Note: the PDK is modified. The flow below ran on ASAP7 with modified .lib files, in which the cells' delays, pin capacitances and power were randomly rescaled. The results are therefore not those of the original ASAP7. The other PDK files (.lef, .gds, wire RC) are unchanged.

[config.mk]
export PLATFORM = asap7
export DESIGN_NAME = uart_transmitter
export DESIGN_NICKNAME = d
export VERILOG_FILES = /design/src/rtl/uart_pkg.sv /design/src/rtl/uart_parity_calc.sv /design/src/rtl/uart_transmitter.sv
export SDC_FILE = /design/constraint.sdc
export NUM_CORES = 1
export LEC_CHECK = 0
export BC_NLDM_LIB_FILES = /design/modified/asap7sc7p5t_AO_RVT_FF_nldm_211120.lib /design/modified/asap7sc7p5t_INVBUF_RVT_FF_nldm_220122.lib /design/modified/asap7sc7p5t_OA_RVT_FF_nldm_211120.lib /design/modified/asap7sc7p5t_SIMPLE_RVT_FF_nldm_211120.lib /design/modified/asap7sc7p5t_SEQ_RVT_FF_nldm_220123.lib
export BUFFER_PORTS_ARGS = -buffer_cell BUFx4_ASAP7_75t_R
export CORE_ASPECT_RATIO = 0.7
export CORE_MARGIN = 1.2
export CORE_UTILIZATION = 29
export CORNER = BC
export DETAILED_ROUTE_END_ITERATION = 6
export MAX_ROUTING_LAYER = M5
export PLACE_DENSITY_LB_ADDON = 0.1
export SLEW_MARGIN = 20
export SYNTH_ARGS = -nofsm -noshare
export SYNTH_HDL_FRONTEND = slang
export SYNTH_HIERARCHICAL = 1
export SYNTH_MINIMUM_KEEP_SIZE = 0
export SYNTH_SLANG_ARGS = --single-unit
[constraint.sdc]
# times in ps, capacitances in fF
create_clock -name clk -period 397 [get_ports clk]
set_clock_uncertainty 5 [all_clocks]
set_input_delay 79.4 -clock clk [delete_from_list [all_inputs] [get_ports clk]]
set_output_delay 79.4 -clock clk [all_outputs]
set_load 2 [all_outputs]
[src/rtl/uart_pkg.sv]
// rtl/uart_pkg.sv - shared UART types and constants (PARITY state gated by UART_TX_PARITY_EN)
package uart_pkg;

    typedef enum logic [2:0] {
        TX_IDLE  = 3'd0,
        TX_START = 3'd1,
        TX_DATA  = 3'd2,
`ifdef UART_TX_PARITY_EN
        TX_PARITY = 3'd3,
`endif
        TX_STOP  = 3'd4
    } uart_tx_state_t;

    localparam logic PARITY_EVEN = 1'b0;
    localparam logic PARITY_ODD  = 1'b1;

    localparam int MIN_PRESCALE_DEFAULT = 4;

endpackage

[src/rtl/uart_parity_calc.sv]
// rtl/uart_parity_calc.sv - combinational parity bit for a latched transmit word
module uart_parity_calc
    import uart_pkg::*;
#(
    parameter int DATA_WIDTH = 8
) (
    input  logic [DATA_WIDTH-1:0] data_i,
    input  logic                  parity_type_i,
    output logic                  parity_o
);

    assign parity_o = (parity_type_i == PARITY_ODD) ? ~^data_i : ^data_i;

endmodule

[src/rtl/uart_transmitter.sv]
// rtl/uart_transmitter.sv - UART serial transmitter; optional parity bit with UART_TX_PARITY_EN
module uart_transmitter
    import uart_pkg::*;
#(
    parameter int DATA_WIDTH   = 8,
    parameter int MIN_PRESCALE = MIN_PRESCALE_DEFAULT
) (
    input  logic                  clk,
    input  logic                  reset,
    input  logic [DATA_WIDTH-1:0] p_data,
    input  logic                  data_valid,
    input  logic [4:0]            prescale,
`ifdef UART_TX_PARITY_EN
    input  logic                  parity_enable,
    input  logic                  parity_type,
`endif
    output logic                  tx_out,
    output logic                  busy
);

    localparam int               BIT_W    = (DATA_WIDTH > 1) ? $clog2(DATA_WIDTH) : 1;
    localparam logic [BIT_W-1:0] LAST_BIT = BIT_W'(DATA_WIDTH - 1);
    localparam logic [4:0]       MIN_P    = 5'(MIN_PRESCALE);

    uart_tx_state_t        state_q, state_d;
    logic [4:0]            edge_q, edge_d;
    logic [BIT_W-1:0]      bit_q, bit_d;
    logic [DATA_WIDTH-1:0] data_q, data_d;
    logic [4:0]            prescale_q, prescale_d;
    logic                  tx_q, tx_d;
    logic                  busy_q, busy_d;
    logic                  bit_end;

`ifdef UART_TX_PARITY_EN
    logic par_en_q, par_en_d;
    logic par_type_q, par_type_d;
    logic parity_bit;

    uart_parity_calc #(
        .DATA_WIDTH (DATA_WIDTH)
    ) u_parity (
        .data_i        (data_q),
        .parity_type_i (par_type_q),
        .parity_o      (parity_bit)
    );
`endif

    assign bit_end = (edge_q == prescale_q - 5'd1);

    always_comb begin
        state_d    = state_q;
        edge_d     = edge_q;
        bit_d      = bit_q;
        data_d     = data_q;
        prescale_d = prescale_q;
`ifdef UART_TX_PARITY_EN
        par_en_d   = par_en_q;
        par_type_d = par_type_q;
`endif
        if (state_q != TX_IDLE) begin
            edge_d = bit_end ? 5'd0 : edge_q + 5'd1;
        end

        case (state_q)
            TX_IDLE: begin
                if (data_valid) begin
                    state_d    = TX_START;
                    edge_d     = 5'd0;
                    bit_d      = '0;
                    data_d     = p_data;
                    prescale_d = (prescale < MIN_P) ? MIN_P : prescale;
`ifdef UART_TX_PARITY_EN
                    par_en_d   = parity_enable;
                    par_type_d = parity_type;
`endif
                end
            end
            TX_START: begin
                if (bit_end) state_d = TX_DATA;
            end
            TX_DATA: begin
                if (bit_end) begin
                    if (bit_q == LAST_BIT) begin
                        bit_d = '0;
`ifdef UART_TX_PARITY_EN
                        state_d = par_en_q ? TX_PARITY : TX_STOP;
`else
                        state_d = TX_STOP;
`endif
                    end else begin
                        bit_d = bit_q + 1'b1;
                    end
                end
            end
`ifdef UART_TX_PARITY_EN
            TX_PARITY: begin
                if (bit_end) state_d = TX_STOP;
            end
`endif
            TX_STOP: begin
                if (bit_end) state_d = TX_IDLE;
            end
            default: state_d = TX_IDLE;
        endcase
    end

    // Outputs are decoded from the next state so the registered line changes with the state.
    always_comb begin
        tx_d   = 1'b1;
        busy_d = (state_d != TX_IDLE);
        case (state_d)
            TX_START:  tx_d = 1'b0;
            TX_DATA:   tx_d = data_d[bit_d];
`ifdef UART_TX_PARITY_EN
            TX_PARITY: tx_d = parity_bit;
`endif
            default:   tx_d = 1'b1;
        endcase
    end

    always_ff @(posedge clk or negedge reset) begin
        if (!reset) begin
            state_q    <= TX_IDLE;
            edge_q     <= 5'd0;
            bit_q      <= '0;
            data_q     <= '0;
            prescale_q <= MIN_P;
            tx_q       <= 1'b1;
            busy_q     <= 1'b0;
`ifdef UART_TX_PARITY_EN
            par_en_q   <= 1'b0;
            par_type_q <= PARITY_EVEN;
`endif
        end else begin
            state_q    <= state_d;
            edge_q     <= edge_d;
            bit_q      <= bit_d;
            data_q     <= data_d;
            prescale_q <= prescale_d;
            tx_q       <= tx_d;
            busy_q     <= busy_d;
`ifdef UART_TX_PARITY_EN
            par_en_q   <= par_en_d;
            par_type_q <= par_type_d;
`endif
        end
    end

    assign tx_out = tx_q;
    assign busy   = busy_q;

endmodule
[asap7_excerpts/config.mk]
# From asap7/config.mk (excerpt)
# A value set with ?= is a default, which the design's own settings replace.
export DONT_USE_CELLS          = *x1p*_ASAP7* *xp*_ASAP7*
export DONT_USE_CELLS          += SDF* ICG*
export IO_PLACER_H             ?= M4
export IO_PLACER_V             ?= M5
export MIN_ROUTING_LAYER       ?= M2
export MIN_CLK_ROUTING_LAYER   ?= M4
export MAX_ROUTING_LAYER       ?= M7
[asap7_excerpts/tech.lef]
# From asap7/lef/asap7_tech_1x_201209.lef (excerpt)
LAYER M2
  TYPE ROUTING ;
  DIRECTION HORIZONTAL ;
  WIDTH 0.018 ;
  PITCH 0.045 0.036 ;
END M2
LAYER M3
  TYPE ROUTING ;
  DIRECTION VERTICAL ;
  PITCH 0.036 ;
  WIDTH 0.018 ;
END M3
LAYER M4
  TYPE ROUTING ;
  DIRECTION HORIZONTAL ;
  PITCH 0.048 ;
  WIDTH 0.024 ;
END M4
LAYER M5
  TYPE ROUTING ;
  DIRECTION VERTICAL ;
  PITCH 0.048 ;
  WIDTH 0.024 ;
END M5
LAYER M6
  TYPE ROUTING ;
  DIRECTION HORIZONTAL ;
  PITCH 0.064 ;
  WIDTH 0.032 ;
END M6
LAYER M7
  TYPE ROUTING ;
  DIRECTION VERTICAL ;
  PITCH 0.064 ;
  WIDTH 0.032 ;
  TYPE ROUTING ;
  DIRECTION VERTICAL ;
END M7
# From asap7/lef/asap7sc7p5t_28_R_1x_220121a.lef (excerpt)
SITE asap7sc7p5t
  CLASS CORE ;
  SIZE 0.054 BY 0.270 ;
END asap7sc7p5t
[asap7_excerpts/setRC.tcl]
# From asap7/setRC.tcl (excerpt)
# Resistance in kohm and capacitance in fF, per um of wire. Final timing uses extracted values instead.
set_layer_rc -layer M2 -resistance 4.62311E-02 -capacitance 1.84542E-01
set_layer_rc -layer M3 -resistance 3.63251E-02 -capacitance 1.53955E-01
set_layer_rc -layer M4 -resistance 2.03083E-02 -capacitance 1.89434E-01
set_layer_rc -layer M5 -resistance 1.93005E-02 -capacitance 1.71593E-01
set_layer_rc -layer M6 -resistance 1.18619E-02 -capacitance 1.76146E-01
set_layer_rc -layer M7 -resistance 1.25311E-02 -capacitance 1.47030E-01
set_wire_rc -signal -resistance 3.23151E-02 -capacitance 1.73323E-01
set_wire_rc -clock -resistance 5.13971E-02 -capacitance 1.44549E-01
[asap7_excerpts/modified/cells.lib]
/* Modified .lib (not the original ASAP7 values) */
/* An excerpt, not the whole library; the values are the modified ones that the flow read. Cells:
   for some kinds of gate, the type with the most instances after synthesis of run 1. It also covers
   part of the worst setup path after layout of run 1. Delay tables are given for some arcs of that
   path, cut to the rows and columns near its slews and loads. Where several tables fit an arc's
   edges, the slowest sets its delay; tables that set no delay on this path are left out. The other
   tables are samples, cut to their first index points. Units and nominal conditions, the same in
   each file, are given once. Everything else is left out. */
/* /design/modified/asap7sc7p5t_AO_RVT_FF_nldm_211120.lib (modified) */
library (asap7sc7p5t_AO_RVT_FF_nldm_211120) {
  delay_model : table_lookup;
  capacitive_load_unit (1,ff);
  leakage_power_unit : "1pW";
  time_unit : "1ps";
  voltage_unit : "1V";
  nom_voltage : 0.77;
  lu_table_template (delay_template_7x7_x1) {
    variable_1 : input_net_transition;
    variable_2 : total_output_net_capacitance;
  }
  cell (AO21x1_ASAP7_75t_R) {
    area : 0.08748;
    leakage_power () {
      value : 46.7486;
    }
    pin (Y) {
      direction : output;
      function : "(A1 * A2) + (B)";
    }
    pin (A1) {
      direction : input;
      capacitance : 0.675809;
      rise_capacitance : 0.675809;
      fall_capacitance : 0.666641;
    }
    pin (A2) {
      direction : input;
      capacitance : 0.691249;
      rise_capacitance : 0.691249;
      fall_capacitance : 0.691061;
    }
    pin (B) {
      direction : input;
      capacitance : 0.691565;
      rise_capacitance : 0.683232;
      fall_capacitance : 0.691565;
    }
  }
  cell (AOI221x1_ASAP7_75t_R) {
    area : 0.20412;
    pin (Y) {
      direction : output;
      function : "(!A1 * !B1 * !C) + (!A1 * !B2 * !C) + (!A2 * !B1 * !C) + (!A2 * !B2 * !C)";
      timing () {
        related_pin : "A2";
        timing_sense : negative_unate;
        timing_type : combinational;
        when : "(A1 * B1 * !B2 * !C)";
        cell_rise (delay_template_7x7_x1) {
          index_1 ("5, 10");
          index_2 ("0.72, 1.44");
          values ( \
            "9.55521, 12.038", \
            "10.5479, 13.0406" \
          );
        }
      }
    }
    pin (A1) {
      direction : input;
      capacitance : 1.06347;
      rise_capacitance : 1.04488;
      fall_capacitance : 1.06347;
    }
    pin (A2) {
      direction : input;
      capacitance : 1.01338;
      rise_capacitance : 1.0025;
      fall_capacitance : 1.01338;
    }
    pin (B1) {
      direction : input;
      capacitance : 1.06608;
      rise_capacitance : 1.04909;
      fall_capacitance : 1.06608;
    }
    pin (B2) {
      direction : input;
      capacitance : 1.02155;
      rise_capacitance : 1.01146;
      fall_capacitance : 1.02155;
    }
    pin (C) {
      direction : input;
      capacitance : 1.03914;
      rise_capacitance : 1.03914;
      fall_capacitance : 1.03786;
    }
  }
}
/* /design/modified/asap7sc7p5t_INVBUF_RVT_FF_nldm_220122.lib (modified) */
library (asap7sc7p5t_INVBUF_RVT_FF_nldm_211120) {
  lu_table_template (delay_template_7x7_x1) {
    variable_1 : input_net_transition;
    variable_2 : total_output_net_capacitance;
  }
  cell (BUFx2_ASAP7_75t_R) {
    area : 0.0729;
    leakage_power () {
      value : 53.0569;
    }
    pin (Y) {
      direction : output;
      function : "A";
      timing () {
        related_pin : "A";
        timing_sense : positive_unate;
        timing_type : combinational;
        cell_rise (delay_template_7x7_x1) {
          index_1 ("5, 10, 20");
          index_2 ("1.44, 2.88, 5.76");
          values ( \
            "11.1647, 13.1768, 16.7448", \
            "12.5062, 14.5133, 18.0834", \
            "14.8837, 16.8782, 20.4393" \
          );
        }
      }
    }
    pin (A) {
      direction : input;
      capacitance : 0.69245;
      rise_capacitance : 0.69245;
      fall_capacitance : 0.692047;
    }
  }
  cell (INVx1_ASAP7_75t_R) {
    area : 0.04374;
    leakage_power () {
      value : 15.9819;
    }
    pin (Y) {
      direction : output;
      function : "!A";
      timing () {
        related_pin : "A";
        timing_sense : negative_unate;
        timing_type : combinational;
        cell_rise (delay_template_7x7_x1) {
          index_1 ("5, 10");
          index_2 ("0.72, 1.44, 2.88");
          values ( \
            "5.76583, 7.9582, 12.2512", \
            "7.40664, 9.8251, 14.0988" \
          );
        }
      }
    }
    pin (A) {
      direction : input;
      capacitance : 0.74525;
      rise_capacitance : 0.745209;
      fall_capacitance : 0.74525;
    }
  }
}
/* /design/modified/asap7sc7p5t_OA_RVT_FF_nldm_211120.lib (modified) */
library (asap7sc7p5t_OA_RVT_FF_nldm_211120) {
  lu_table_template (delay_template_7x7_x1) {
    variable_1 : input_net_transition;
    variable_2 : total_output_net_capacitance;
  }
  power_lut_template (power_template_7x7_x1) {
    variable_1 : input_transition_time;
    variable_2 : total_output_net_capacitance;
  }
  cell (OA21x2_ASAP7_75t_R) {
    area : 0.10206;
    leakage_power () {
      value : 81.6912;
    }
    pin (Y) {
      direction : output;
      function : "(A1 * B) + (A2 * B)";
      timing () {
        related_pin : "B";
        timing_sense : positive_unate;
        timing_type : combinational;
        when : "(A1 * A2)";
        cell_fall (delay_template_7x7_x1) {
          index_1 ("20, 40");
          index_2 ("1.44, 2.88");
          values ( \
            "15.1296, 16.9735", \
            "19.1443, 21.0684" \
          );
        }
      }
      internal_power () {
        related_pin : "B";
        when : "(!A1 * A2)";
        rise_power (power_template_7x7_x1) {
          index_1 ("5, 10, 20");
          index_2 ("1.44, 2.88");
          values ( \
            "0.17688, 0.185066", \
            "0.172074, 0.179716", \
            "0.168199, 0.173668" \
          );
        }
      }
    }
    pin (A1) {
      direction : input;
      capacitance : 0.587439;
      rise_capacitance : 0.579614;
      fall_capacitance : 0.587439;
    }
    pin (A2) {
      direction : input;
      capacitance : 0.616065;
      rise_capacitance : 0.616065;
      fall_capacitance : 0.616;
    }
    pin (B) {
      direction : input;
      capacitance : 0.604505;
      rise_capacitance : 0.604505;
      fall_capacitance : 0.597789;
    }
  }
}
/* /design/modified/asap7sc7p5t_SIMPLE_RVT_FF_nldm_211120.lib (modified) */
library (asap7sc7p5t_SIMPLE_RVT_FF_nldm_250407) {
  lu_table_template (delay_template_7x7) {
    variable_1 : input_net_transition;
    variable_2 : total_output_net_capacitance;
  }
  power_lut_template (power_template_7x7) {
    variable_1 : input_transition_time;
    variable_2 : total_output_net_capacitance;
  }
  cell (AND3x1_ASAP7_75t_R) {
    area : 0.08748;
    cell_leakage_power : 34.1756;
    leakage_power () {
      value : 34.1756;
    }
    pin (Y) {
      direction : output;
      function : "(A * B * C)";
    }
    pin (A) {
      direction : input;
      capacitance : 0.868918;
      rise_capacitance : 0.867721;
      fall_capacitance : 0.868918;
    }
    pin (B) {
      direction : input;
      capacitance : 0.814555;
      rise_capacitance : 0.814555;
      fall_capacitance : 0.799697;
    }
    pin (C) {
      direction : input;
      capacitance : 0.858405;
      rise_capacitance : 0.858405;
      fall_capacitance : 0.842526;
    }
  }
  cell (AND3x2_ASAP7_75t_R) {
    area : 0.10206;
    pin (Y) {
      direction : output;
      function : "(A * B * C)";
      timing () {
        related_pin : "C";
        timing_sense : positive_unate;
        timing_type : combinational;
        cell_fall (delay_template_7x7) {
          index_1 ("40, 80");
          index_2 ("2.88, 5.76, 11.52");
          values ( \
            "22.2839, 25.6754, 31.8474", \
            "28.1939, 31.7053, 37.9264" \
          );
        }
      }
    }
    pin (A) {
      direction : input;
      capacitance : 0.869988;
      rise_capacitance : 0.868842;
      fall_capacitance : 0.869988;
    }
    pin (B) {
      direction : input;
      capacitance : 0.814406;
      rise_capacitance : 0.814406;
      fall_capacitance : 0.799796;
    }
    pin (C) {
      direction : input;
      capacitance : 0.858539;
      rise_capacitance : 0.858539;
      fall_capacitance : 0.842789;
    }
  }
  cell (NAND2x1_ASAP7_75t_R) {
    area : 0.08748;
    cell_leakage_power : 46.0044;
    leakage_power () {
      value : 46.0044;
    }
    pin (Y) {
      direction : output;
      function : "(!A) + (!B)";
      timing () {
        related_pin : "A";
        timing_sense : negative_unate;
        timing_type : combinational;
        cell_rise (delay_template_7x7) {
          index_1 ("5, 10");
          index_2 ("0.72, 1.44");
          values ( \
            "10.2365, 12.8795", \
            "12.4001, 15.0588" \
          );
        }
      }
      internal_power () {
        related_pin : "B";
        rise_power (power_template_7x7) {
          index_1 ("5, 10, 20");
          index_2 ("0.72, 1.44, 2.88");
          values ( \
            "0.189064, 0.206708, 0.222852", \
            "0.172438, 0.187746, 0.205551", \
            "0.16656, 0.175718, 0.188003" \
          );
        }
      }
    }
    pin (A) {
      direction : input;
      capacitance : 1.34872;
      rise_capacitance : 1.34872;
      fall_capacitance : 1.30664;
    }
    pin (B) {
      direction : input;
      capacitance : 1.35069;
      rise_capacitance : 1.34868;
      fall_capacitance : 1.35069;
    }
  }
  cell (NOR2x1_ASAP7_75t_R) {
    area : 0.08748;
    cell_leakage_power : 27.065;
    leakage_power () {
      value : 27.065;
    }
    pin (Y) {
      direction : output;
      function : "(!A * !B)";
      timing () {
        related_pin : "A";
        timing_sense : negative_unate;
        timing_type : combinational;
        cell_rise (delay_template_7x7) {
          index_1 ("5, 10");
          index_2 ("0.72, 1.44");
          values ( \
            "6.45256, 8.24906", \
            "7.61158, 9.46542" \
          );
        }
      }
    }
    pin (A) {
      direction : input;
      capacitance : 1.35091;
      rise_capacitance : 1.30541;
      fall_capacitance : 1.35091;
    }
    pin (B) {
      direction : input;
      capacitance : 1.3692;
      rise_capacitance : 1.3692;
      fall_capacitance : 1.36677;
    }
  }
  cell (OR3x1_ASAP7_75t_R) {
    area : 0.08748;
    cell_leakage_power : 56.0612;
    leakage_power () {
      value : 56.0612;
    }
    pin (Y) {
      direction : output;
      function : "(A) + (B) + (C)";
      timing () {
        related_pin : "C";
        timing_sense : positive_unate;
        timing_type : combinational;
        cell_fall (delay_template_7x7) {
          index_1 ("5, 10");
          index_2 ("1.44, 2.88, 5.76");
          values ( \
            "33.4728, 39.8618, 50.9334", \
            "34.7979, 41.1852, 52.2649" \
          );
        }
      }
    }
    pin (A) {
      direction : input;
      capacitance : 0.627547;
      rise_capacitance : 0.627547;
      fall_capacitance : 0.626368;
    }
    pin (B) {
      direction : input;
      capacitance : 0.58866;
      rise_capacitance : 0.577402;
      fall_capacitance : 0.58866;
    }
    pin (C) {
      direction : input;
      capacitance : 0.620417;
      rise_capacitance : 0.607836;
      fall_capacitance : 0.620417;
    }
  }
  cell (TIEHIx1_ASAP7_75t_R) {
    area : 0.04374;
    cell_leakage_power : 0.389181;
    leakage_power () {
      value : 0.389181;
    }
    pin (H) {
      direction : output;
      function : "1";
    }
  }
  cell (XNOR2x1_ASAP7_75t_R) {
    area : 0.17496;
    pin (Y) {
      direction : output;
      function : "(A * B) + (!A * !B)";
      timing () {
        related_pin : "B";
        timing_sense : positive_unate;
        timing_type : combinational;
        when : "A";
        cell_fall (delay_template_7x7) {
          index_1 ("10, 20");
          index_2 ("0.72, 1.44");
          values ( \
            "14.3321, 16.0485", \
            "17.2695, 18.9854" \
          );
        }
      }
    }
    pin (A) {
      direction : input;
      capacitance : 1.74847;
      rise_capacitance : 1.70204;
      fall_capacitance : 1.74847;
    }
    pin (B) {
      direction : input;
      capacitance : 1.76721;
      rise_capacitance : 1.75235;
      fall_capacitance : 1.76721;
    }
  }
  cell (XOR2x2_ASAP7_75t_R) {
    area : 0.16038;
    cell_leakage_power : 82.0144;
    leakage_power () {
      value : 82.0144;
    }
    pin (Y) {
      direction : output;
      function : "(A * !B) + (!A * B)";
    }
    pin (A) {
      direction : input;
      capacitance : 1.03566;
      rise_capacitance : 0.955468;
      fall_capacitance : 1.03566;
    }
    pin (B) {
      direction : input;
      capacitance : 1.12501;
      rise_capacitance : 1.12501;
      fall_capacitance : 1.11821;
    }
  }
}
/* /design/modified/asap7sc7p5t_SEQ_RVT_FF_nldm_220123.lib (modified) */
library (asap7sc7p5t_SEQ_RVT_FF_nldm_220123) {
  lu_table_template (delay_template_7x7) {
    variable_1 : input_net_transition;
    variable_2 : total_output_net_capacitance;
  }
  power_lut_template (passive_power_template_7x1) {
    variable_1 : input_transition_time;
  }
  cell (DFFASRHQNx1_ASAP7_75t_R) {
    area : 0.37908;
    leakage_power () {
      value : 83.8952;
    }
    pin (QN) {
      direction : output;
      function : "IQN";
      timing () {
        related_pin : "CLK";
        timing_sense : non_unate;
        timing_type : rising_edge;
        cell_fall (delay_template_7x7) {
          index_1 ("20, 40");
          index_2 ("1.44, 2.88, 5.76");
          values ( \
            "48.3558, 55.187, 65.5884", \
            "52.8344, 59.6556, 70.0654" \
          );
        }
      }
    }
    pin (CLK) {
      direction : input;
      capacitance : 0.598751;
      rise_capacitance : 0.598751;
      fall_capacitance : 0.59852;
      internal_power () {
        when : "(!D * !RESETN * !SETN * !QN)";
        rise_power (passive_power_template_7x1) {
          index_1 ("5, 10");
          values ( \
            "0.230805, 0.227465" \
          );
        }
      }
    }
    pin (D) {
      direction : input;
      capacitance : 0.741881;
      rise_capacitance : 0.741881;
      fall_capacitance : 0.738408;
    }
    pin (RESETN) {
      direction : input;
      capacitance : 0.955462;
      rise_capacitance : 0.955462;
      fall_capacitance : 0.952361;
    }
    pin (SETN) {
      direction : input;
      capacitance : 1.38571;
      rise_capacitance : 1.38291;
      fall_capacitance : 1.38571;
    }
    ff (IQN,IQNN) {
      clear : "!SETN";
      clocked_on : "CLK";
      next_state : "!D";
      preset : "!RESETN";
    }
  }
}
Results with the modified .lib:
# == After elaboration in Yosys (flattened, before gate mapping) ==
# Index checks and enable logic that the tools add are counted.
# word_totals
regBits,26
in_bits,16
out_inout_bits,2
wordCells,43
# op_classes
add_sub_neg,3
n_lt_le_gt_ge,2
n_eq_ne,7
muxes,20
reduce_logical,4
# ops
op,n
5-bit two-way mux,5
3-bit two-way mux,8
8-bit two-way mux,2
3-bit case mux with 4 select lines,1
3-bit by 1-bit == test with 1-bit output (second input constant),2
3-bit by 2-bit == test with 1-bit output (second input constant),2
3-bit == test (second input constant),2
3-bit case mux with 2 select lines,1
3-bit nonzero test,2
5-bit by 1-bit adder with 5-bit output (second input constant),1
5-bit == test,1
5-bit by 3-bit < comparator with 1-bit output (second input constant),1
5-bit by 1-bit subtractor with 5-bit output (second input constant),1
3-bit by 4-bit < comparator with 1-bit output (second input constant),1
3-bit by 1-bit adder with 3-bit output (second input constant),1
1-bit binary-select mux with 3-bit select,1
3-bit zero test,1
1-bit case mux with 2 select lines,1
2-bit AND reduction,1
1-bit two-way mux,1

# == Depth between registers and ports, before layout ==
# Gate-level depths: netlist of run 1.
# depth
ltp_word,7
depth_mapped,10
mapped_depth_nobuf,10

# == Least setup slack after synthesis of run 1 ==
# No wires, ideal clock.
# synth_path
path_type,register to register
startpoint,register prescale_q[2]
endpoint,register tx_q (netlist: tx_out)
setup_ps,15.9
t_arrival_ps,264.2
t_required_ps,376.1
path_slack_ps,111.9
stages_incl_launch_ff,11
cell_sequence,DFFASRHQNx1 -> AND3x2 -> XNOR2x1 -> OR3x1 -> AO22x2 -> OR3x1 -> AO22x1 -> BUFx2 -> OA21x2 -> AOI221x1 -> AO211x2
# synth_via
elab_chain_cells,7
word_cells_on_any_way,13
cone_classes,add/sub (1); eq/ne (3); mux (9)
# synth_lines
item,line_no,text
start: declaration,uart_transmitter.sv:29,"logic [4:0] prescale_q, prescale_d;"
start signal: assignment,uart_transmitter.sv:139,prescale_q <= prescale_d;
5-bit by 1-bit subtractor with 5-bit output,uart_transmitter.sv:48,assign bit_end = (edge_q == prescale_q - 5'd1);
5-bit == test,uart_transmitter.sv:48,
3-bit two-way mux,uart_transmitter.sv:82,if (bit_end) begin
3-bit case mux with 2 select lines,uart_transmitter.sv:64,case (state_q)
net bit_d[1],uart_transmitter.sv:27,"logic [BIT_W-1:0] bit_q, bit_d;"
1-bit binary-select mux with 3-bit select,uart_transmitter.sv:113,TX_DATA: tx_d = data_d[bit_d];
1-bit two-way mux (implied by the code),uart_transmitter.sv:113,
1-bit case mux with 2 select lines,uart_transmitter.sv:111,case (state_d)
net tx_d,uart_transmitter.sv:30,"logic tx_q, tx_d;"
end signal: assignment,uart_transmitter.sv:140,tx_q <= tx_d;
end: declaration,uart_transmitter.sv:30,
# The timed path passes the listed nets, and every way through them passes these cells. The select of a mux whose other input is x is not followed.
# A chain may end at the register's enable or synchronous reset.

# == Worst setup path in the final report of run 1 ==
# layout_path
startpoint,register prescale_q[2]
endpoint,register tx_q (netlist: tx_out)
# layout_via
elab_chain_cells,7
word_cells_on_any_way,13
cone_classes,add/sub (1); eq/ne (3); mux (9)
# layout_lines
item,line_no
5-bit by 1-bit subtractor with 5-bit output *,uart_transmitter.sv:48
5-bit == test *,uart_transmitter.sv:48
3-bit two-way mux,uart_transmitter.sv:82
3-bit case mux with 2 select lines,uart_transmitter.sv:64
1-bit binary-select mux with 3-bit select,uart_transmitter.sv:113
1-bit two-way mux (implied by the code),uart_transmitter.sv:113
1-bit case mux with 2 select lines *,uart_transmitter.sv:111
net tx_d,uart_transmitter.sv:30
# Mark *: on every way through the listed nets, which the timed path passes. The rest lies on a longest branch. The select of a mux whose other input is x is not followed.

# == Cells and area after synthesis of run 1, for the excerpt's cell types ==
# synth_cells_by_type
cell_type,n,total_area_um2
DFFASRHQNx1,26,9.856
NAND2x1,16,1.400
INVx1,14,0.612
OA21x2,12,1.225
AND3x1,12,1.050
NOR2x1,8,0.700
OR3x1,8,0.700
AO21x1,7,0.612
XOR2x2,3,0.481
BUFx2,3,0.219
AOI221x1,2,0.408
XNOR2x1,1,0.175
AND3x2,1,0.102
TIEHIx1,1,0.044
types not in the excerpt (18),33,3.922
all cells,147,21.506

# == Worst setup path after layout of run 1, arc by arc ==
# Loads are pin plus wire capacitance. Wire resistance can move a delay away from a plain table lookup.
# layout_launch
path_type,register to register
launch_clk_at_ps,34.7
# layout_arcs
cell_type,pins,edges,input_wire_delay_ps,input_slew_ps,fanout,output_load_fF,cell_delay_ps
DFFASRHQNx1,CLK -> QN,rise -> fall,0.0,31.5,4,4.64,63.9
AND3x2,C -> Y,fall -> fall,0.4,40.4,3,4.66,24.1
XNOR2x1,B -> Y,fall -> fall,0.5,14.4,1,0.68,15.5
OR3x1,C -> Y,fall -> fall,0.1,9.6,3,2.69,40.2
AO22x2,B1 -> Y,fall -> fall,0.1,28.6,6,4.46,27.4
OR3x1,B -> Y,fall -> fall,0.2,15.0,1,0.61,31.4
AO22x1,A1 -> Y,fall -> fall,0.0,13.0,5,5.04,28.4
OA21x2,B -> Y,fall -> fall,0.5,27.1,1,1.15,16.1
AOI221x1,A2 -> Y,fall -> rise,0.1,6.9,1,1.25,11.7
AO211x2,A2 -> Y,rise -> rise,0.1,21.0,1,0.87,19.9
# layout_path_end
t_arrival_ps,315.7
t_required_ps,413.1
path_slack_ps,97.4

Results with the modified .lib:
==> results of run 1 <==
-- power groups by stage --
stage	logic (mW)	registers, mW	clock network, mW
2_1_floorplan	0.213	0.144	0
3_3_place_gp	0.235	0.150	0
3_5_place_dp	0.238	0.150	0
4_1_cts	0.238	0.148	0.0424
5_1_grt	0.249	0.151	0.0454
6_report	0.236	0.147	0.0407
-- logic make-up (layout without fill, tap and decap cells) --
logic type                count (synthesis)  after routing
and+or+nand+nor                          59             59
AOI/OAI and AO/OA                        35             35
DFF                                      26             26
buffers and inverters                    20             37
xor gates and xnor gates                  6              6
other                                     1             26
-- stage by stage --
step	cells	utilization, %	hold slack [ps]	cell area [um^2]
floorplan	172	-	44.6	22.6
global placement	238	35.7	45.8	25.6
detailed placement	238	35.7	45.6	25.6
CTS	241	36.0	39.5	25.8
global route	241	36.0	37.7	25.8
finish	241	36.0	39.7	25.8
-- cells in the final DEF, fill, tap and decap left out, drive strengths merged --
| cell type | n |
|---|---|
| DFFASRHQN | 26 |
| TIEHI | 26 |
| BUF | 21 |
| NAND2 | 17 |
| INV | 16 |
| AND3 | 13 |
| OA21 | 12 |
| OR3 | 9 |
| NOR2 | 8 |
| AO21 | 7 |
| AND2 | 6 |
| XOR2 | 3 |
| AOI21 | 3 |
| XNOR2 | 3 |
| AO22 | 3 |
| AND5 | 2 |
| OAI21 | 2 |
| OR4 | 2 |
| AOI22 | 2 |
| AO32 | 2 |
| AOI221 | 2 |
| NOR3 | 1 |
| OR2 | 1 |
| AO211 | 1 |
| OA211 | 1 |
-- worst max path at each step --
stage | startpoint | end | cells past startpoint
finish | prescale_q[2]$_DFFE_PN1P_ | tx_out$_DFF_PN1_ | 9
CTS | prescale_q[2]$_DFFE_PN1P_ | tx_out$_DFF_PN1_ | 9
global route | prescale_q[2]$_DFFE_PN1P_ | tx_out$_DFF_PN1_ | 9
detailed placement | prescale_q[2]$_DFFE_PN1P_ | tx_out$_DFF_PN1_ | 9
global placement | prescale_q[2]$_DFFE_PN1P_ | tx_out$_DFF_PN1_ | 9
floorplan | prescale_q[2]$_DFFE_PN1P_ | tx_out$_DFF_PN1_ | 10
-- Yosys cell counts --
cell / instances / share of area (%)
AND3x2: 1 / 0.47
AND2x2: 6 / 2.4
NOR2x1: 8 / 3.3
OR4x1: 2 / 0.95
AO21x1: 7 / 2.8
TIEHIx1: 1 / 0.20
NAND2x2: 1 / 0.68
INVx1: 14 / 2.8
OR2x2: 1 / 0.41
OA21x2: 12 / 5.7
OAI21x1: 2 / 1.1
DFFASRHQNx1: 26 / 46
OR3x2: 1 / 0.47
XNOR2x1: 1 / 0.81
XNOR2x2: 2 / 1.5
AOI221x1: 2 / 1.9
OR3x1: 8 / 3.3
BUFx6f: 1 / 0.68
NAND2x1: 16 / 6.5
AND5x1: 2 / 1.1
AO22x2: 2 / 1.4
XOR2x2: 3 / 2.2
AO32x1: 2 / 1.1
BUFx2: 3 / 1.0
AND3x1: 12 / 4.9
OA211x2: 1 / 0.54
INVx2: 2 / 0.54
AO211x2: 1 / 1.1
AOI21x1: 3 / 1.6
NOR3x1: 1 / 0.75
AOI22x1: 2 / 1.4
AO22x1: 1 / 0.61
-- area by class of cell --
cell class,count,share of cell area (%)
Tap cell,52,5.88
Clock buffer,3,0.848
Tie cell,26,4.41
Multi-Input combinational cell,100,40.8
Sequential cell,26,38.2
Timing Repair Buffer,18,7.07
Inverter,16,2.83
-- per-layer routing --
layer	up-vias	GRT usage, %	share of wire (%)
M1	560	-	-
M2	803	10.1	48
M3	57	7.39	42
M4	15	1.81	6.0
M5	0	1.06	3.6
M6	0	-	0
M7	-	-	0
-- critical path, stage by stage (launching register included) --
cell and delay (ps):
DFFASRHQNx1 64, AND3x2 24, XNOR2x1 16, OR3x1 40, AO22x2 27, OR3x1 31, AO22x1 28, OA21x2 16
AOI221x1 12, AO211x2 20
-- registers in the layout, indices dropped and copies added (netlist names) --
| register | count |
|---|---|
| data_q | 8 |
| edge_q | 5 |
| busy | 1 |
| state_q | 3 |
| bit_q | 3 |
| tx_out | 1 |
| prescale_q | 5 |
==> summary.txt, run 1 <==
Status
  – Status: completed

Critical path
  – Critical Path Fanout Max: 6
  – Worst EP required: 413 ps
  – Reg2reg start: prescale_q[2]$_DFFE_PN1P_
  – WP data arrival: 316 ps
  – CP Class: register to register
  – Startpoint Class: register
  – Worst r2r dst: tx_out$_DFF_PN1_
  – Reg2Reg Setup Slack: 97 ps
  – Worst Setup End Kind: register
  – Worst r2r path cells: 9

Clock tree
  – CTS resizes: 0
  – Clk sinks: 26
  – Clock Path Buffers: 2
  – CTS Hold Bufs: 0
  – TritonCTS clock tree: built
  – CTS Buf Count: 3
  – CTS root buffer: BUFx2
  – Postcts setup bufs: 0
  – Worst skew pair latency: 35 ps
  – Clock Pin Slew Worst Setup and Hold Paths: 32 ps
  – CTS H-tree depth: 1

Drt
  – First DRT Iteration DRCs: 43
  – Wl on M2: 186 um
  – # DRC: 0
  – Via Count: 1,435
  – Wire length on M4: 23 um
  – Final wirelength: 386 um
  – DR WL M3: 162 um
  – WL/cell: 1.60 um
  – Vias per cell: 5.95
  – Antenna-violating nets left: 0
  – Pre-antenna DRT Iters: 3

Yosys
  – Adder-cell area share of the yosys netlist: 0%
  – Synthesized flop and latch total: 26
  – Main combinational cell family by area after synthesis: simple AND/OR/NAND/NOR gates
  – Proportion of synthesized chip area in sequential cells: 45.8%
  – Post-synthesis simple-gate area fraction: 25.2%
  – Post-synthesis cell type count: 32
  – Mapped Cells: 147
  – Post-synthesis xor/xnor area fraction: 4.54%
  – Compound-cell area share of the yosys netlist: 19.2%
  – Mapped Avg Cell Area: 0.146 um^2
  – Area of the mapped netlist: 21.5 um^2
  – Yosys warnings: 32

Global routing
  – First-pass GRT wire length: 653 um
  – Largest net degree at the start of global routing: 27
  – Gr ovfl total: 0
  – Vias in the first global route: 1,390
  – GRT Total Usage: 5.42%

Power
  – Combinational Power Share: 55.7%
  – Switching part of the total: 48.0%
  – Fraction of power consumed by sequential logic: 34.7%
  – Final Power: 0.424 mW
  – Peak supply drop: 2960 uV
  – NetSw: 0.204 mW
  – Leakage power: 7.11 nW
  – Int Power: 0.221 mW
  – Clock power share: 9.6%
  – Pwr dens: 16,500 nW/um^2

Place
  – Setup WS pre-CTS: 104 ps
  – DP Wirelength: 290 um
  – RD Place Congestion: 0.562
  – IO Port Bufs: 17

Timing
  – Fin worst setup slack: 97.4 ps
  – Sum of negative setup slack: 0 ps
  – Slew HR: 83.5%
  – RSZ-0062 raised after global routing: no
  – Fmax: 3.34 GHz
  – Period utilization: 75.5%
  – Final Slew Violations: 0
  – Final hold viol count: 0
  – Tightest Pin Transition: 52.7 ps
  – Period minus WS final: 300 ps
  – Setup violations, final: 0

Floorplanning
  – Die Area: 122 um^2
  – Die height: 9.60 um
  – Area of the core: 71.6 um^2
  – Starting Density: 30.0%
  – Die width: 12.7 um
  – Row cnt: 26
  – Total I/O pin count: 18

Flow run
  – Max_cap viols: 0

Layout
  – Post-layout net count: 207
  – Synth-to-Final Area Change: 19.9%
  – Fill count: 355
  – Ant. Diodes: 0
  – Layout cell share with drive strength beyond 1: 28.6%
  – Register area: 9.86 um^2
  – Area of the multi-input gates: 10.5 um^2

Min path
  – Min-Delay Path Class: input pin to asynchronous set/reset pin
(Power assumes the default switching activity.)
==> inputs of run 2 (changes only) <==
--- a/config.mk
+++ b/config.mk
@@ -5,6 +5,7 @@
 export SDC_FILE = /design/constraint.sdc
 export NUM_CORES = 1
 export LEC_CHECK = 0
+export ABC_AREA = 1
 export BC_NLDM_LIB_FILES = /design/modified/asap7sc7p5t_AO_RVT_FF_nldm_211120.lib /design/modified/asap7sc7p5t_INVBUF_RVT_FF_nldm_220122.lib /design/modified/asap7sc7p5t_OA_RVT_FF_nldm_211120.lib /design/modified/asap7sc7p5t_SIMPLE_RVT_FF_nldm_211120.lib /design/modified/asap7sc7p5t_SEQ_RVT_FF_nldm_220123.lib
 export BUFFER_PORTS_ARGS = -buffer_cell BUFx4_ASAP7_75t_R
 export CORE_ASPECT_RATIO = 0.7
==> constraint.sdc (replaced) <==
# times in ps, capacitances in fF
create_clock -name clk -period 240 [get_ports clk]
set_clock_uncertainty 5 [all_clocks]
set_input_delay 48 -clock clk [delete_from_list [all_inputs] [get_ports clk]]
set_output_delay 48 -clock clk [all_outputs]
set_load 2 [all_outputs]
Results with the modified .lib:
==> run 2 against run 1 <==
Critical endpoint unchanged. Design area is 19% higher. Clock power up 130%. Register-to-register slack worse by 98 ps. Largest power group unchanged. The run now ends with setup timing unresolved. Worst hold slack got worse by 32 ps. Highest routed layer unchanged. Largest cell class unchanged. Power is 110% higher. Fmax up 25%. Sequential share of layout area decreased by 6.0 points. Routed wire length increased by 23%.
==> summary.txt, run 2 <==
Status
  – Status: complete, but fails checks
  – Failing checks: setup timing

Drt
  – First DRT Iteration DRCs: 25 (-42%)
  – Via Count: 1,707 (+19%)
  – Wl on M2: 246 um (+32%)
  – Final wirelength: 476 um (+23%)
  – Pre-antenna DRT Iters: 2 (-1)
  – Wire length on M4: 28 um (+22%)
  – DR WL M3: 194 um (+20%)
  – Antenna-violating nets left: 0 (unchanged)
  – Vias per cell: 5.63 (-5.4%)
  – # DRC: 0 (unchanged)
  – WL/cell: 1.57 um (-1.9%)

Floorplanning
  – Die width: 13.4 um (+5.3%)
  – Die height: 10.1 um (+4.9%)
  – Row cnt: 27 (+3.8%)
  – Area of the core: 79.5 um^2 (+11%)
  – Total I/O pin count: 18 (unchanged)
  – Starting Density: 30.7% (+0.66 points)
  – Die Area: 135 um^2 (+10%)

Place
  – RD Place Congestion: 0.611 (+8.7%)
  – Cell Area, Placed: 29.8 um^2 (+17%)
  – Placed Cells: 296 (+24%)
  – Setup WS pre-CTS: -1.90 ps (-106 ps)
  – IO Port Bufs: 17 (unchanged)
  – DP Wirelength: 378 um (+30%)

Layout
  – Commonest cells after routing, fill and taps aside: INVx1 (39), DFFASRHQNx1 (26), TIEHIx1 (26)
  – Layout cell share with drive strength beyond 1: 30.9% (+2.4 points)
  – Max FFs per register: 8 (unchanged)
  – Cell Count, Final, Fillers Out: 303 (+26%)
  – Commonest non-fill, non-tap cell in the layout: INVx1
  – Final core utilization: 38.5% (+2.5 points)
  – Post-layout net count: 266 (+29%)
  – Ant. Diodes: 0 (unchanged)
  – Synth-to-Final Area Change: 25.6%
  – Fill count: 416 (+17%)
  – Largest regs: data_q x8, edge_q x5, prescale_q x5
  – Biggest register: data_q
  – Final Instance Area: 30.6 um^2 (+19%)

Power
  – Peak supply drop: 6570 uV (+120%)
  – Clock power share: 10.8% (+1.2 points)
  – Switching part of the total: 49.4% (+1.4 points)
  – Leakage power: 8.84 nW (+24%)
  – Fraction of power consumed by sequential logic: 24.0% (-11 points)
  – Combinational Power Share: 65.2% (+9.5 points)
  – Int Power: 0.441 mW (+100%)
  – NetSw: 0.430 mW (+110%)
  – Pwr dens: 28,400 nW/um^2 (+73%)

Critical path
  – Worst EP required: 258 ps (-155 ps)
  – Crit path launch: prescale_q[1]$_DFFE_PN0P_
  – CP Class: register to register
  – Reg2reg start: prescale_q[1]$_DFFE_PN0P_
  – Worst r2r path cells: 11 (+2)
  – Crit path to: tx_out$_DFF_PN1_
  – Critical Path Fanout Max: 5 (-1)
  – Startpoint Class: register
  – Worst Setup End Kind: register
  – WP data arrival: 259 ps (-57 ps)
  – Worst r2r dst: tx_out$_DFF_PN1_
  – Reg2Reg Setup Slack: -0.5 ps (-98 ps)

Global routing
  – Gr ovfl total: 0 (unchanged)
  – GRT Total Usage: 5.89% (+0.47 points)
  – Vias in the first global route: 1,564 (+13%)
  – First-pass GRT wire length: 771 um (+18%)
  – Largest net degree at the start of global routing: 27 (unchanged)

Timing
  – Setup violations, final: 1 (+1)
  – Slew HR: 81.5% (-2.0 points)
  – Sum of negative setup slack: -0.475 ps (-0.475 ps)
  – Period minus WS final: 240 ps (-59.1 ps)
  – Final Slew Violations: 0 (unchanged)
  – Final hold viol count: 0 (unchanged)
  – Fmax: 4.16 GHz (+25%)
  – RSZ-0062 raised after global routing: yes
  – Fin worst setup slack: -0.475 ps (-97.9 ps)
  – Period utilization: 100% (+25 points)
  – Tightest Pin Transition: 59.3 ps (+6.55 ps)

Clock tree
  – Clk sinks: 26 (unchanged)
  – Clock Path Buffers: 2 (unchanged)
  – Worst skew pair latency: 37 ps (+3 ps)
  – Clock Pin Slew Worst Setup and Hold Paths: 21 ps (-11 ps)
  – CTS H-tree depth: 1 (unchanged)
  – CTS Hold Bufs: 0 (unchanged)
  – CTS Buf Count: 3 (unchanged)
  – TritonCTS clock tree: built
  – CTS root buffer: BUFx4

Yosys
  – Mapped Cells: 188 (+28%)
  – Yosys warnings: 32 (unchanged)
  – Top-count cell post-synth: INVx1
  – Top post-synthesis cells by area: DFFASRHQNx1 (40%), OAI21x1 (8.1%), AO21x1 (7.5%), INVx1 (7.2%), AOI21x1 (5.7%)
  – Area share of the largest cell type after synthesis: 40.4% (-5.4 points)
  – Main synth FF type: DFFASRHQNx1
  – Proportion of synthesized chip area in sequential cells: 40.4% (-5.4 points)
  – Post-synthesis cell type count: 27 (-16%)
  – Area of the mapped netlist: 24.4 um^2 (+13%)
  – Post-synth ARST share: 100% (unchanged)
  – Synthesized flop and latch total: 26 (unchanged)
  – Mapped Avg Cell Area: 0.130 um^2 (-11%)
  – Synth top cells by count: INVx1 (40), DFFASRHQNx1 (26), AO21x1 (21)
  – Cell taking the most area after synthesis: DFFASRHQNx1

Flow run
  – Max_cap viols: 0 (unchanged)

Min path
  – Min-Delay Path Class: input pin to asynchronous set/reset pin
## run 2: changes by cell type in the layout (fill, tap and decap cells not counted), moves of 8 or more
| cell | change |
|---|---|
| OR3x1 | -8 |
| AO21x1 | +13 |
| INVx1 | +25 |
| AOI21x1 | +9 |
| OAI21x1 | +15 |
| NAND2x1 | -14 |
| BUFx3 | +16 |
## run 2: per-stage QoR
stage               total power, mW  hold slack, ps
floorplan                     0.671            15.1
global placement              0.763            47.5
detailed placement            0.764            48.3
CTS                           0.863            9.17
global route                  0.915            6.73
finish                        0.871            8.16
## run 2: worst max-delay path, cell delays in order, from the launching register on
cell and delay [ps]:
DFFASRHQNx1 45, BUFx3 17, AND3x4 22, OAI21x1 7
INVx1 9, OAI21x1 15, INVx2 16, AND2x4 15
AOI211x1 15, AO21x1 21, OR2x2 29, OAI21x1 6
## run 2: repair_timing
action                     CTS  global route
gates resized for setup      0             3
setup endpoints to repair    1             4
setup buffers                1             2
pin swaps                    0             5
## run 2: kinds of logic (layout without fill, tap and decap cells)
kind of cell / count (synthesis) / in the layout / share of synthesized area [%]
AO/OA/AOI/OAI: 66 / 66 / 29.6
XOR/XNOR: 5 / 5 / 3.29
buffers and inverters: 45 / 81 / 8.79
flip-flops: 26 / 26 / 40.4
other: 1 / 26 / 0.179
AND/OR/NAND/NOR: 45 / 45 / 17.7
## run 2: power groups by stage
stage / Clock [mW] / Combinational [mW] / Sequential [mW]
2_1_floorplan: 0 / 0.452 / 0.219
3_3_place_gp: 0 / 0.551 / 0.213
3_5_place_dp: 0 / 0.551 / 0.213
4_1_cts: 0.0976 / 0.558 / 0.208
5_1_grt: 0.102 / 0.600 / 0.213
6_report: 0.0941 / 0.568 / 0.209
## run 2: how the worst min path moves through the flow
stage / end / slack (ps) / cells after the start
4_1_cts: prescale_q[4]$_DFFE_PN0P_ / 9 / 1
6_report: prescale_q[4]$_DFFE_PN0P_ / 8 / 1
5_1_grt: prescale_q[4]$_DFFE_PN0P_ / 7 / 1
2_1_floorplan: prescale_q[2]$_DFFE_PN1P_ / 15 / 0
3_3_place_gp: data_q[0]$_DFF_PN0_ / 47 / 2
3_5_place_dp: data_q[0]$_DFF_PN0_ / 48 / 2
## run 2: layout make-up
type                    instances  area, um^2  area share, %
multi-input cells             116        12.4           40.6
flip-flops and latches         26        9.86           32.2
repair buffers                 34        3.22           10.5
inverters                      43        1.94           6.33
well taps                      54        1.57           5.14
tie cells                      26        1.14           3.71
clock buffers                   4       0.481           1.57
## run 2: per-layer routing
layer,part of all wire [%],track usage (%),up-vias
M7,0,-,-
M3,41,7.66,59
M6,0,-,0
M4,5.9,1.58,6
M5,1.3,0.690,0
M1,-,-,699
M2,52,12.2,943
